[config.mk]
export PLATFORM = asap7
export DESIGN_NAME = bus_xfer_sequencer
export DESIGN_NICKNAME = d
export VERILOG_FILES = /design/src/rtl/bus_xfer_sequencer.sv
export SDC_FILE = /design/constraint.sdc
export NUM_CORES = 1
export LEC_CHECK = 0
export BUFFER_PORTS_ARGS = -buffer_cell BUFx2_ASAP7_75t_R
export CORE_UTILIZATION = 48
export CORNER = BC
export CTS_CLUSTER_SIZE = 28
export DETAILED_ROUTE_END_ITERATION = 12
export PLACE_DENSITY = 0.79
export SYNTH_ARGS = -nofsm -noshare
export SYNTH_HDL_FRONTEND = slang
export SYNTH_SLANG_ARGS = --single-unit
[constraint.sdc]
# times in ps, capacitances in fF
create_clock -name clk -period 160 [get_ports clk]
set_input_delay 24 -clock clk [delete_from_list [all_inputs] [get_ports clk]]
set_output_delay 24 -clock clk [all_outputs]
set_load 0.5 [all_outputs]
[src/rtl/bus_xfer_sequencer.sv]
`default_nettype none
// ============================================================================
// Module   : bus_xfer_sequencer
// Purpose  : Handshaked AR/DR/PC register-transfer sequencer for the data bus.
// Revision : 1.0  initial release
// ============================================================================
module bus_xfer_sequencer #(
  parameter int SETTLE_CYCLES = 1,
  parameter int CNT_W         = 8
) (
  input  logic             clk,
  input  logic             rst_n,
  input  logic             req,
  input  logic [1:0]       src,
  input  logic [1:0]       dst,
  input  logic             inc_src,
  output logic             busy,
  output logic             done,
  output logic             err,
  output logic [1:0]       select,
  output logic             ar_read,
  output logic             dr_read,
  output logic             pc_read,
  output logic             ar_load,
  output logic             dr_load,
  output logic             pc_load,
  output logic             ar_inc,
  output logic             dr_inc,
  output logic             pc_inc,
  output logic [CNT_W-1:0] xfer_count
);

  typedef enum logic [2:0] {
    S_IDLE  = 3'd0,
    S_DRIVE = 3'd1,
    S_LOAD  = 3'd2,
    S_INC   = 3'd3,
    S_DONE  = 3'd4,
    S_ERR   = 3'd5
  } state_t;

  localparam logic [1:0] c_sel_idle    = 2'b11;
  localparam logic [1:0] c_settle_init = 2'(SETTLE_CYCLES - 1);

  state_t           r_state;
  state_t           w_next;
  logic             r_rst_sync;
  logic [1:0]       r_src;
  logic [1:0]       r_dst;
  logic             r_inc;
  logic [1:0]       r_settle;
  logic [CNT_W-1:0] r_count;
  logic             w_invalid;
  logic [2:0]       w_src_oh;
  logic [2:0]       w_dst_oh;
  logic [2:0]       w_rd;
  logic [2:0]       w_ld;
  logic [2:0]       w_in;

  assign w_invalid = (src == 2'b11) || (dst == 2'b11) || (src == dst);
  assign w_src_oh  = 3'b001 << r_src;
  assign w_dst_oh  = 3'b001 << r_dst;

  // Reset asserts asynchronously but the FSM only starts one edge after release.
  always_ff @(posedge clk or negedge rst_n) begin
    if (!rst_n) r_rst_sync <= 1'b0;
    else        r_rst_sync <= 1'b1;
  end

  always_ff @(posedge clk or negedge rst_n) begin
    if (!rst_n)           r_state <= S_IDLE;
    else if (!r_rst_sync) r_state <= S_IDLE;
    else                  r_state <= w_next;
  end

  always_ff @(posedge clk or negedge rst_n) begin
    if (!rst_n) begin
      r_src    <= 2'b00;
      r_dst    <= 2'b00;
      r_inc    <= 1'b0;
      r_settle <= 2'b00;
      r_count  <= '0;
    end else if (r_rst_sync) begin
      if (r_state == S_IDLE && req) begin
        r_src    <= src;
        r_dst    <= dst;
        r_inc    <= inc_src;
        r_settle <= c_settle_init;
      end else if (r_state == S_DRIVE && r_settle != 2'b00) begin
        r_settle <= r_settle - 2'b01;
      end
      if (r_state == S_DONE) r_count <= r_count + 1'b1;
    end
  end

  always_comb begin
    w_next = r_state;
    busy   = 1'b0;
    done   = 1'b0;
    err    = 1'b0;
    select = c_sel_idle;
    w_rd   = 3'b000;
    w_ld   = 3'b000;
    w_in   = 3'b000;
    case (r_state)
      S_IDLE: begin
        if (req) w_next = w_invalid ? S_ERR : S_DRIVE;
      end
      S_DRIVE: begin
        busy   = 1'b1;
        select = r_src;
        w_rd   = w_src_oh;
        if (r_settle == 2'b00) w_next = S_LOAD;
      end
      S_LOAD: begin
        busy   = 1'b1;
        select = r_src;
        w_rd   = w_src_oh;
        w_ld   = w_dst_oh;
        w_next = r_inc ? S_INC : S_DONE;
      end
      S_INC: begin
        busy   = 1'b1;
        w_in   = w_src_oh;
        w_next = S_DONE;
      end
      S_DONE: begin
        busy   = 1'b1;
        done   = 1'b1;
        w_next = S_IDLE;
      end
      S_ERR: begin
        err    = 1'b1;
        w_next = S_IDLE;
      end
      default: w_next = S_IDLE;
    endcase
  end

  assign {pc_read, dr_read, ar_read} = w_rd;
  assign {pc_load, dr_load, ar_load} = w_ld;
  assign {pc_inc,  dr_inc,  ar_inc}  = w_in;
  assign xfer_count                  = r_count;

endmodule
`default_nettype wire

-- Word-level counts from Yosys, hierarchy flattened
Cells that the tools add are included.
- register bits after elaboration: 19
- bits of input ports: 8
- output and inout bits: 22
- word-level logic and storage cells: 50
- $add $sub $neg: 2
- equality and inequality tests: 10
- shifts and indexed selects: 2
- multiplexer cells: 15
- reduce and logical (&&, ||, !) cells: 14
- operator list (cell ; number):
    2-to-1 mux 3 bit ; 8
    one-hot mux 3 bit (4 select lines) ; 1
    adder 8 x 1 -> 8 bit (second input constant) ; 1
    AND reduction 2 bit ; 4
    == test 3 x 2 -> 1 bit (second input constant) ; 2
    == test 3 bit (second input constant) ; 2
    2-to-1 mux 2 bit ; 3
    << shifter 1 x 2 -> 3 bit (first input constant) ; 2
    == test 2 bit (second input constant) ; 2
    nonzero test 2 bit ; 2
    OR reduction 4 bit ; 1
    == test 3 x 1 -> 1 bit (second input constant) ; 1
    zero test 3 bit ; 1
    2-to-1 mux 1 bit ; 3
    inequality test 3 x 2 -> 1 bit (second input constant) ; 1
    inequality test 3 bit (second input constant) ; 1
    == test 2 bit ; 1
    logical AND 1 bit ; 2
    zero test 2 bit ; 1
    logical OR 1 bit ; 2
    OR reduction 2 bit ; 1
    subtractor 2 x 1 -> 2 bit (second input constant) ; 1

-- Depth between registers and ports, before layout
Gate-level depths: netlist of the first run.
- depth after elaboration: 7
- mapped depth: 6

-- Worst setup path after synthesis of the first run
No wires, ideal clock.
- kind: reg-to-reg
- start: register r_rst_sync
- end: register r_count[5] (netlist: xfer_count[5])
- arrival: 153.0 ps
- slack: -8.2 ps
- cell stages (with the launch flop): 5
- path buffers: 0
- clock period less this slack: 168.2 ps
- path through: DFFASRHQNx1 > OR3x1 > OR4x2 > OR3x2 > XNOR2x1
- longest elaborated chain between the ends: 1
- ends and longest elaborated chain (item ; RTL line ; text):
    start, declared ; 47 ; logic r_rst_sync;
    start signal, assigned ; 66 ; if (!rst_n) r_rst_sync <= 1'b0;
    start signal, assigned ; 67 ; else r_rst_sync <= 1'b1;
    AND reduction 2 bit (no line) ; -- ;
    end signal, assigned ; 92 ; if (r_state == S_DONE) r_count <= r_count + 1'b1;
    end, declared ; 52 ; logic [CNT_W-1:0] r_count;
No other way between the ends.
A chain may end at the register's enable or synchronous reset.

-- Worst setup path after layout of the first run
- start: register r_state[1]
- end: output ar_read
- longest elaborated chain between the ends: 3
- elaborated cells between the ends (all ways): 4
- ends and longest elaborated chain (item ; RTL line ; text):
    start, declared ; 45 ; state_t r_state;
    start signal, assigned ; 73 ; else r_state <= w_next;
    == test 3 x 1 -> 1 bit or == test 3 x 2 -> 1 bit (tied branches) ; 105 ; case (r_state)
    OR reduction 2 bit (no line) * ; -- ;
    2-to-1 mux 3 bit * ; 105 ;
    end, declared ; 21 ; output logic ar_read,
Every way passes the cells marked *; elsewhere a longest branch is shown, timed or not.

==> key figures, run 1 <==
Drt
  • Initial DRT Pass Iterations: 2
  • Routed length per instance: approximately 1.4 microns
  • Routed Antenna Nets: 0
  • Via density: 5.51
  • First DRT Iteration DRCs: 11
  • # DRC: 0
  • Final WL: around 310 microns
  • DR vias: approximately 1200

Setup path
  • Worst Path Max Fanout: 5
  • CP endpoint kind: primary output
  • Stages on worst setup path: 5
  • Critical path buffer and inverter count: 2
  • Setup crit start kind: register
  • Critical path origin: r_state[1]
  • CP Cell Sequence: BUFx6f -> XOR2x2 -> AND2x4 -> AND3x1 -> BUFx3
  • Reg2Reg Setup Slack: -22 ps
  • Worst Path Required: 136 ps
  • Top delay family on crit path: flip-flops
  • Critical R2R Launch: r_state[0]
  • Crit Path Category: register to primary output
  • Slowest cell on crit path: DFFASRHQNx1
  • Worst Path Arrival: approximately 170 ps
  • Capture point of the critical path: ar_read
  • Reg2reg end: xfer_count[5]
  • Reg2reg path depth: 7
  • Slowest cell delay on critical path: 47 ps

STA
  • Setup violators final: 31
  • Worst Clk Skew: approximately 3.6 ps
  • Hold Slack: between 0.8 and 0.9 ps
  • Final hold violation count: 0
  • RSZ-0062 raised after global routing: true
  • Max_slew headroom: 0.807
  • Final Max Tran Viols: 0
  • Peak Freq: ~5.1 GHz
  • Final Cycle Share: 1.23
  • Fin worst setup slack: -36.9 ps
  • Slew @ Worst Pin: between 60 and 70 ps
  • Crit path time final: slightly below 200 ps

Power
  • Psw: about 0.00036 W
  • PwrDens: 41000 nW/um^2
  • Share of power burned in registers: 0.291
  • Leakage: about 14 nW
  • Gate power share: 0.612
  • Switching Fraction: 0.374
  • Total power: 0.000953 W
  • Clock power frac: 0.097
  • Worst ir drop on vdd: roughly 0.03 V
  • Power Internal: ~0.0006 W

GRT
  • Largest net degree at the start of global routing: 20
  • Gr usage total: 0.0624
  • Global-route wire length before repair: approximately 480 microns
  • Gr ovfl total: 0
  • Vias in the first global route: 1151

CTS
  • CTS root buffer: BUFx2
  • Clk sinks: 19
  • H-tree depth: 1
  • CTS clk-pin slew, worst paths: 28 ps
  • Worst-Skew Late Latency: ~36 ps
  • CTS buffer count: 3
  • Maximum clock path buffer count: 2
  • CTS tree: done

Synth
  • Area leader, netlist: DFFASRHQNx1
  • Sequential area share after synthesis: 0.445
  • Yosys warnings: 1
  • Flops & latches, synth: 19
  • Count of cell types in the netlist: 27
  • Most area-consuming cells after synthesis: DFFASRHQNx1, XNOR2x2, AO21x1
  • Synth top area share: 0.445
  • Mapped cell area: around 16 sq um
  • Post-Syn Instances: approximately 110
  • Syn avg cell area: 0.146 sq um

Final layout
  • Layout fillers: about 160
  • Post-Layout Cell Count: 220
  • Antenna diodes: 0
  • Fin nets: roughly 190
  • Fraction of layout cells with a size suffix above 1: 0.449
  • P&R area growth vs syn: 43.5%
  • Final Core Density: 0.709

Floorplanning
  • Core footprint: 32.8 sq um
  • Row cnt: 21
  • I/O pins: 30
  • Die area: between 60 and 70 sq um
  • Die Y: just under 8 microns
  • Initial core utilization: 0.494
  • DIE WIDTH: just under 8 microns

Worst hold path
  • Worst hold path class: input pin to register
  • Worst hold stages: 2

Status
  • Outcome: finished, violations left
  • Failing checks: setup timing

Place
  • Placed Instances: around 200
  • Hpwl dp: around 220 microns
  • Port bufs: 29
  • GP Congestion: between 0.4 and 0.5
  • Pre-CTS WS: approximately 1.1 ps

Flow run
  • Maxcap violations: 0
==> cell families after synthesis <==
kind of cell / synth area share
AO/OA/AOI/OAI: 0.0810
XOR/XNOR: 0.102
buffers and inverters: 0.0891
flip-flops: 0.445
other: 0.00270
AND/OR/NAND/NOR: 0.281
==> registers in the layout, summed over array words and instances (netlist names) <==
name / flops
r_dst: 2
r_inc: 1
r_state: 3
r_settle: 2
xfer_count: 8
r_rst_sync: 1
r_src: 2
==> through the flow <==
| step | setup TNS, ps | instance area, sq um |
|---|---|---|
| floorplan | -6.53 | 17.0 |
| global route | -754 | 23.2 |
| CTS | -563 | 22.3 |
| detailed placement | 0 | 20.6 |
| finish | -626 | 23.2 |
| global placement | 0 | 20.6 |
==> layout by cell type (no fill, tap or decap), drive strengths merged <==
cell and instances:
BUF 52, TIEHI 20, DFFASRHQN 19, INV 19
AO21 9, NOR2 9, AND3 9, XNOR2 9
AND4 6, OR3 5, AND2 5, NAND2 4
OA211 2, OR4 2, OR2 2, NOR3 2
XOR2 1, OAI21 1, AND5 1, AOI211 1
==> worst min-delay path by stage <==
stage                 from       endpoint  slack [ps]
floorplan            rst_n       r_dst[0]           7
global placement     rst_n  xfer_count[5]          32
detailed placement   rst_n  xfer_count[5]          33
CTS                 dst[1]       r_dst[1]         0.6
global route        dst[1]       r_dst[1]        -0.3
finish              dst[1]       r_dst[1]         0.8
==> metal layers <==
layer / wire [microns] / vias up / part of all wire / global-route usage
M1: - / 467 / - / -
M2: 99 / 654 / 0.32 / 0.122
M3: 163 / 66 / 0.53 / 0.134
M4: 20 / 25 / 0.065 / 0.0153
M5: 23 / 0 / 0.075 / 0.0339
M6: 0 / 0 / 0 / 0
M7: 0 / - / 0 / 0
==> cells in the mapped netlist <==
cell type	n
AND2x2	5
XNOR2x1	3
OR2x4	1
INVx1	18
OR2x2	1
OAI21x1	1
BUFx2	3
TIEHIx1	1
AND4x1	6
AO21x1	9
NOR3x1	2
NAND2x2	1
XOR2x2	1
OR3x1	4
AND3x4	1
AOI211x1	1
AND5x2	1
OR4x1	1
BUFx6f	3
XNOR2x2	6
NOR2x1	9
DFFASRHQNx1	19
AND3x1	7
OR4x2	1
OA211x2	2
NAND2x1	3
OR3x2	1
==> timing repair <==
item	4_1_cts	5_1_grt
hold buffers	2	0
setup buffers	9	2
cloned	0	1
hold endpoints to repair	20	0
endpoints found under the setup margin	15	31
pin swaps	5	10
resized for setup	18	14
==> power by group through the flow <==
stage	registers [W]	logic (W)	clock network (W)
finish	0.000278	0.000583	0.0000925
global route	0.000282	0.000603	0.0000991
CTS	0.000277	0.000527	0.0000921
detailed placement	0.000282	0.000426	0
global placement	0.000279	0.000421	0
floorplan	0.000262	0.000338	0
==> area by class of cell <==
class / count / area, sq um / area share
inverter: 18 / 0.846 / 0.0364
clock inverter: 1 / 0.0875 / 0.00376
timing repair buffer: 49 / 4.53 / 0.195
tap: 42 / 1.22 / 0.0527
multi-input combinational: 68 / 8.25 / 0.355
clock buffer: 3 / 0.219 / 0.00941
tie: 20 / 0.875 / 0.0376
sequential: 19 / 7.20 / 0.310
No activity file was read; power rests on OpenSTA's default activity.
==> run 2: changes to the inputs <==
--- a/config.mk
+++ b/config.mk
@@ -10,6 +10,7 @@
 export CORNER = BC
 export CTS_CLUSTER_SIZE = 28
 export DETAILED_ROUTE_END_ITERATION = 12
+export HOLD_SLACK_MARGIN = 12.0
 export PLACE_DENSITY = 0.79
 export SYNTH_ARGS = -nofsm -noshare
 export SYNTH_HDL_FRONTEND = slang
==> constraint.sdc (replaced) <==
# times in ps, capacitances in fF
create_clock -name clk -period 160 [get_ports clk]
set_input_delay 40 -clock clk [delete_from_list [all_inputs] [get_ports clk]]
set_output_delay 40 -clock clk [all_outputs]
set_load 0.5 [all_outputs]
==> key figures, run 2 (synthesis gave the netlist of run 1 again) <==
Status
  • Outcome: finished, violations left
  • Failing checks: setup timing

Final layout
  • Fraction of layout cells with a size suffix above 1: 0.424 (-0.0257)
  • Commonest non-fill, non-tap cell in the layout: BUFx2
  • Layout fillers: 172 (+8.9%)
  • P&R area growth vs syn: 37.3%
  • Max reg flops: 8 (unchanged)
  • Fin nets: 186 (-0.53%)
  • Most frequent cells in the layout: BUFx2, BUFx3, TIEHIx1, DFFASRHQNx1, INVx1
  • Antenna diodes: 0 (unchanged)
  • Final Core Density: 0.679 (-0.0307)
  • Post-Layout Cell Count: 219 (-0.45%)

Setup path
  • Worst Path Arrival: 163 ps (-10 ps)
  • Slowest cell delay on critical path: 53 ps (+7 ps)
  • Worst Path Required: 120 ps (-16 ps)
  • Worst Path Max Fanout: 5 (unchanged)
  • Crit Path Category: register to primary output
  • Critical R2R Launch: r_state[0]
  • CP endpoint kind: primary output
  • Critical path origin: r_state[0]
  • Slowest cell on crit path: DFFASRHQNx1
  • CP Cell Sequence: XOR2x2 -> AND2x4 -> AND3x1 -> BUFx3
  • Setup crit start kind: register

Worst hold path
  • Worst Min Path Start: inc_src
  • Worst hold path class: input pin to register

STA
  • Final Cycle Share: 1.27 (+0.0391)
  • Fin worst setup slack: -43.2 ps (-6.26 ps)
  • Max_slew headroom: 0.807 (about the same)
  • RSZ-0062 raised after global routing: true
  • Final hold violation count: 0 (unchanged)
  • Worst Clk Skew: 2.83 ps (-0.820 ps)
  • Peak Freq: 4.92 GHz (-3.1%)
  • Setup violators final: 29 (-6.5%)
  • Crit path time final: 203 ps (+6.26 ps)
  • Final setup TNS: -687 ps (-61.2 ps)
  • Final Max Tran Viols: 0 (unchanged)
  • Slew @ Worst Pin: 61.8 ps (+0.0210 ps)

Drt
  • Via density: 5.51 (about the same)
  • # DRC: 0 (unchanged)
  • Final WL: 291 microns (-5.2%)
  • Routed length per instance: 1.33 microns (-4.8%)
  • Routed Antenna Nets: 0 (unchanged)
  • Initial DRT Pass Iterations: 2 (unchanged)
  • First DRT Iteration DRCs: 31 (+20)
  • DR vias: 1207 (-0.41%)

Power
  • Total power: 0.000879 W (-7.8%)
  • Worst ir drop on vdd: 0.0240 V (-20%)
  • Leakage: 12.5 nW (-9.5%)
  • PwrDens: 39500 nW/um^2 (-3.6%)

GRT
  • Global-route wire length before repair: 486 microns (+1.0%)
  • Gr ovfl total: 0 (unchanged)
  • Gr usage total: 0.0627 (+0.000313)
  • Vias in the first global route: 1159 (+0.70%)
  • Largest net degree at the start of global routing: 20 (unchanged)

Place
  • Pre-CTS WS: -8.88 ps (-10.0 ps)
  • Hpwl dp: 221 microns (-0.54%)
  • GP Congestion: 0.482 (+5.4%)
  • Placed Instances: 207 (+2.0%)
  • Port bufs: 29 (unchanged)

CTS
  • Clk sinks: 19 (unchanged)
  • H-tree depth: 1 (unchanged)
  • CTS root buffer: BUFx2
  • Worst-Skew Late Latency: 34 ps (about the same)
  • CTS tree: done
  • CTS buffer count: 3 (unchanged)
  • Maximum clock path buffer count: 2 (unchanged)
  • CTS clk-pin slew, worst paths: 24 ps (-4 ps)

Floorplanning
  • Row cnt: 21 (unchanged)
  • Die area: 61.0 sq um (unchanged)
  • DIE WIDTH: 7.81 microns (unchanged)
  • I/O pins: 30 (unchanged)
  • Initial core utilization: 0.494 (unchanged)
  • Core footprint: 32.8 sq um (unchanged)
  • Die Y: 7.81 microns (unchanged)

Flow run
  • Maxcap violations: 0 (unchanged)
-- run 2: cell types whose count changed in the layout (fill, tap and decap cells not counted), moves of 2 or more --
cell	change
AND2x4	-2
AND2x2	+2
INVx1	+2
INVx4	-2
BUFx3	+8
BUFx6f	-10
-- run 2: cell type report --
type,instances,area [sq um],share of cell area
tie cells,20,0.875,0.0393
inverters,18,0.787,0.0354
flip-flops and latches,19,7.20,0.324
multi-input cells,68,7.84,0.353
clock buffers,4,0.452,0.0203
repair buffers,48,3.85,0.173
well taps,42,1.22,0.0551
-- run 2: layer usage --
| metal | GRT usage | vias to the layer above | routed length [microns] |
|---|---|---|---|
| M1 | - | 466 | - |
| M2 | 0.136 | 649 | 106 |
| M3 | 0.125 | 66 | 143 |
| M4 | 0.0160 | 26 | 20 |
| M5 | 0.0324 | 0 | 21 |
| M6 | 0 | 0 | 0 |
| M7 | 0 | - | 0 |
-- run 2: report_power, final --
part	total [W]	switching, W	leakage (nW)	internal (W)
logic	0.000478	0.000200	10.1	0.000277
clock network	0.000125	0.0000572	0.359	0.0000676
registers	0.000276	0.0000596	2.05	0.000217
-- run 2: path summary, 6_finish.rpt --
path	end	slack (ps)	cells after the start
hold reg to reg	r_settle[1]	40	1
min in group asynchronous	xfer_count[6]	21	2
setup reg to reg	xfer_count[5]	-22	6
hold / removal	r_inc	16	2
max in group asynchronous	r_src[0]	123	2
setup / recovery	pc_read	-43	4
-- run 2: critical path, delay by kind of cell, from the launching register on --
| kind | cells | cell delay, ps |
|---|---|---|
| xor+xnor | 1 | 29 |
| flops | 1 | 53 |
| buf+inv | 1 | 12 |
| simple gates | 2 | 34 |
-- run 2: stage by stage --
| stage | instance area, sq um | hold slack [ps] |
|---|---|---|
| after detailed placement | 20.8 | 40.6 |
| after global placement | 20.8 | 38.9 |
| final | 22.2 | 16.4 |
| after floorplan | 17.0 | 23.1 |
| after global routing | 22.2 | 15.1 |
| after CTS | 22.1 | 15.9 |
-- run 2: timing repair --
action,CTS,global route
cloned,1,0
hold buffers,1,0
pin swaps,11,4
setup endpoints to repair,23,30
setup buffers,5,2
hold endpoints to repair,13,0
gates resized for setup,10,0
==> run 3: changes to the inputs <==
--- a/config.mk
+++ b/config.mk
@@ -12,6 +12,7 @@
 export DETAILED_ROUTE_END_ITERATION = 12
 export HOLD_SLACK_MARGIN = 12.0
 export PLACE_DENSITY = 0.79
+export SETUP_SLACK_MARGIN = 50.0
 export SYNTH_ARGS = -nofsm -noshare
 export SYNTH_HDL_FRONTEND = slang
 export SYNTH_SLANG_ARGS = --single-unit
==> constraint.sdc (replaced) <==
# times in ps, capacitances in fF
create_clock -name clk -period 170 [get_ports clk]
set_input_delay 42.5 -clock clk [delete_from_list [all_inputs] [get_ports clk]]
set_output_delay 42.5 -clock clk [all_outputs]
set_load 0.5 [all_outputs]
==> key figures, run 3 (synthesis gave the netlist of run 1 again) <==
Worst hold path
  • Worst Min Path Start: inc_src
  • Worst hold stages: 2 (unchanged)
  • Hold endpoint: r_inc
  • Worst hold path class: input pin to register

GRT
  • Gr usage total: 0.0696 (+0.00690)
  • Vias in the first global route: 1273 (+9.8%)
  • Gr ovfl total: 0 (unchanged)
  • Global-route wire length before repair: 547 microns (+13%)
  • Largest net degree at the start of global routing: 20 (unchanged)

STA
  • Final Max Tran Viols: 0 (unchanged)
  • Final hold violation count: 0 (unchanged)
  • Setup violators final: 28 (-3.4%)
  • RSZ-0062 raised after global routing: true
  • Peak Freq: slightly below 5 GHz
  • Slew @ Worst Pin: 61.8 ps (-0.00916 ps)
  • Worst Clk Skew: 3.08 ps (+0.256 ps)
  • Crit path time final: 208 ps
  • Fin worst setup slack: -37.9 ps (+5.32 ps)
  • Final Cycle Share: 1.22
  • Max_slew headroom: 0.807 (about the same)
  • Hold Slack: 17.7 ps (+1.31 ps)

CTS
  • CTS clk-pin slew, worst paths: 28 ps (+4 ps)
  • H-tree depth: 1 (unchanged)
  • Maximum clock path buffer count: 2 (unchanged)
  • Worst-Skew Late Latency: 35 ps (about the same)
  • CTS tree: done
  • CTS buffer count: 3 (unchanged)
  • CTS root buffer: BUFx2
  • Clk sinks: 19 (unchanged)

Setup path
  • CP endpoint kind: primary output
  • Reg2Reg Setup Slack: -20 ps (+2 ps)
  • Reg2reg end: xfer_count[5]
  • Worst Path Max Fanout: 6 (+1)
  • Worst Path Arrival: 165 ps (+2 ps)
  • Crit Path Category: register to primary output
  • Critical R2R Launch: r_state[1]
  • Worst Path Required: 128 ps (+8 ps)
  • Setup crit start kind: register
  • Reg2reg path depth: 7 (+1)

Final layout
  • Fraction of layout cells with a size suffix above 1: 0.517 (+0.0935)
  • Max reg flops: 8 (unchanged)
  • Fin nets: 212 (+14%)
  • Final Core Density: 0.776 (+0.0975)
  • Most frequent cells in the layout: BUFx3, TIEHIx1, DFFASRHQNx1, INVx1, BUFx2
  • P&R area growth vs syn: 57.0%
  • Commonest non-fill, non-tap cell in the layout: BUFx3
  • Antenna diodes: 0 (unchanged)
  • Layout fillers: 151 (-12%)

Drt
  • Final WL: 353 microns (+21%)
  • M3 WL: 195 microns (+36%)
  • First DRT Iteration DRCs: 29 (-6.5%)
  • M4 wire len: 26 microns (+30%)
  • Routed length per instance: 1.44 microns (+8.4%)
  • Initial DRT Pass Iterations: 2 (unchanged)
  • M2 wire length: 116 microns (+9.4%)
  • DR vias: 1317 (+9.1%)
  • # DRC: 0 (unchanged)
  • Routed Antenna Nets: 0 (unchanged)
  • Via density: 5.38 (-2.5%)

Power
  • Switching Fraction: 0.362 (+0.00103)
  • Share of power burned in registers: 0.261 (-0.053)
  • Psw: 0.000349 W (+10%)
  • Leakage: 16.6 nW (+32%)
  • Worst ir drop on vdd: 0.0241 V (+0.37%)
  • Clock power frac: 0.089 (-0.053)
  • Total power: 0.000965 W (+9.9%)
  • Power Internal: 0.000616 W (+9.7%)
  • PwrDens: 38000 nW/um^2 (-3.9%)
  • Gate power share: 0.650 (+0.106)

Status
  • Outcome: finished, violations left
  • Failing checks: setup timing

Place
  • Hpwl dp: 228 microns (+3.3%)
  • Port bufs: 29 (unchanged)
  • GP Congestion: 0.465 (-3.5%)

Floorplanning
  • Initial core utilization: 0.494 (unchanged)
  • Core footprint: 32.8 sq um (unchanged)
  • DIE WIDTH: 7.81 microns (unchanged)
  • Row cnt: 21 (unchanged)
  • I/O pins: 30 (unchanged)
  • Die area: 61.0 sq um (unchanged)
  • Die Y: 7.81 microns (unchanged)

Flow run
  • Maxcap violations: 0 (unchanged)
==> run 3: layout make-up <==
cell class	instances	area, sq um	area share
Inverter	18	0.933	0.0367
Sequential cell	19	7.20	0.283
Tap cell	42	1.22	0.0482
Multi-Input combinational cell	68	8.06	0.317
Clock inverter	1	0.0875	0.00344
Timing Repair Buffer	74	6.82	0.268
Clock buffer	3	0.219	0.00860
Tie cell	20	0.875	0.0344
==> run 3: worst max-delay path by stage <==
stage / start / end / slack, ps / depth (start not counted)
final: r_state[1] / pc_inc / -38 / 5
after detailed placement: r_state[1] / ar_inc / -0.3 / 5
after global placement: r_state[1] / ar_inc / 3 / 5
after global routing: r_state[1] / pc_read / -44 / 4
after CTS: r_state[1] / pc_read / -38 / 4
after floorplan: r_rst_sync / xfer_count[5] / 6 / 4
==> run 3: layer usage <==
layer  share of wire  track usage
M7                 0            0
M2              0.33        0.144
M5             0.042       0.0267
M4             0.074       0.0188
M3              0.55        0.151
M6                 0            0
==> run 3: power by group through the flow <==
stage	registers, W	logic (W)	clock network [W]
after CTS	0.000251	0.000560	0.0000867
after global routing	0.000255	0.000651	0.0000904
after detailed placement	0.000260	0.000421	0
final	0.000252	0.000627	0.0000861
after floorplan	0.000248	0.000342	0
after global placement	0.000258	0.000413	0
==> run 3: stage by stage <==
stage,setup TNS (ps),worst slack (ps),cells,cell area (sq um)
final,-591,-37.9,245,25.4
after global routing,-732,-44.0,245,25.4
after CTS,-547,-37.7,231,24.0
after detailed placement,-0.277,-0.277,202,20.8
after global placement,0,2.99,202,20.8
after floorplan,0,6.18,130,17.4
==> run 3: critical path, cell delays in order (launching register included) <==
cell,delay [ps]
DFFASRHQNx1,54
BUFx6f,19
INVx4,5
AND2x4,16
AND4x1,22
BUFx3,13
==> run 3: repair_timing <==
action | in CTS | in global routing
hold endpoints to repair | 1 | 0
gates resized for setup | 33 | 4
setup endpoints to repair | 40 | 40
pin swaps | 14 | 3
hold buffers | 1 | 0
setup buffers | 23 | 14
gates cloned | 1 | 0
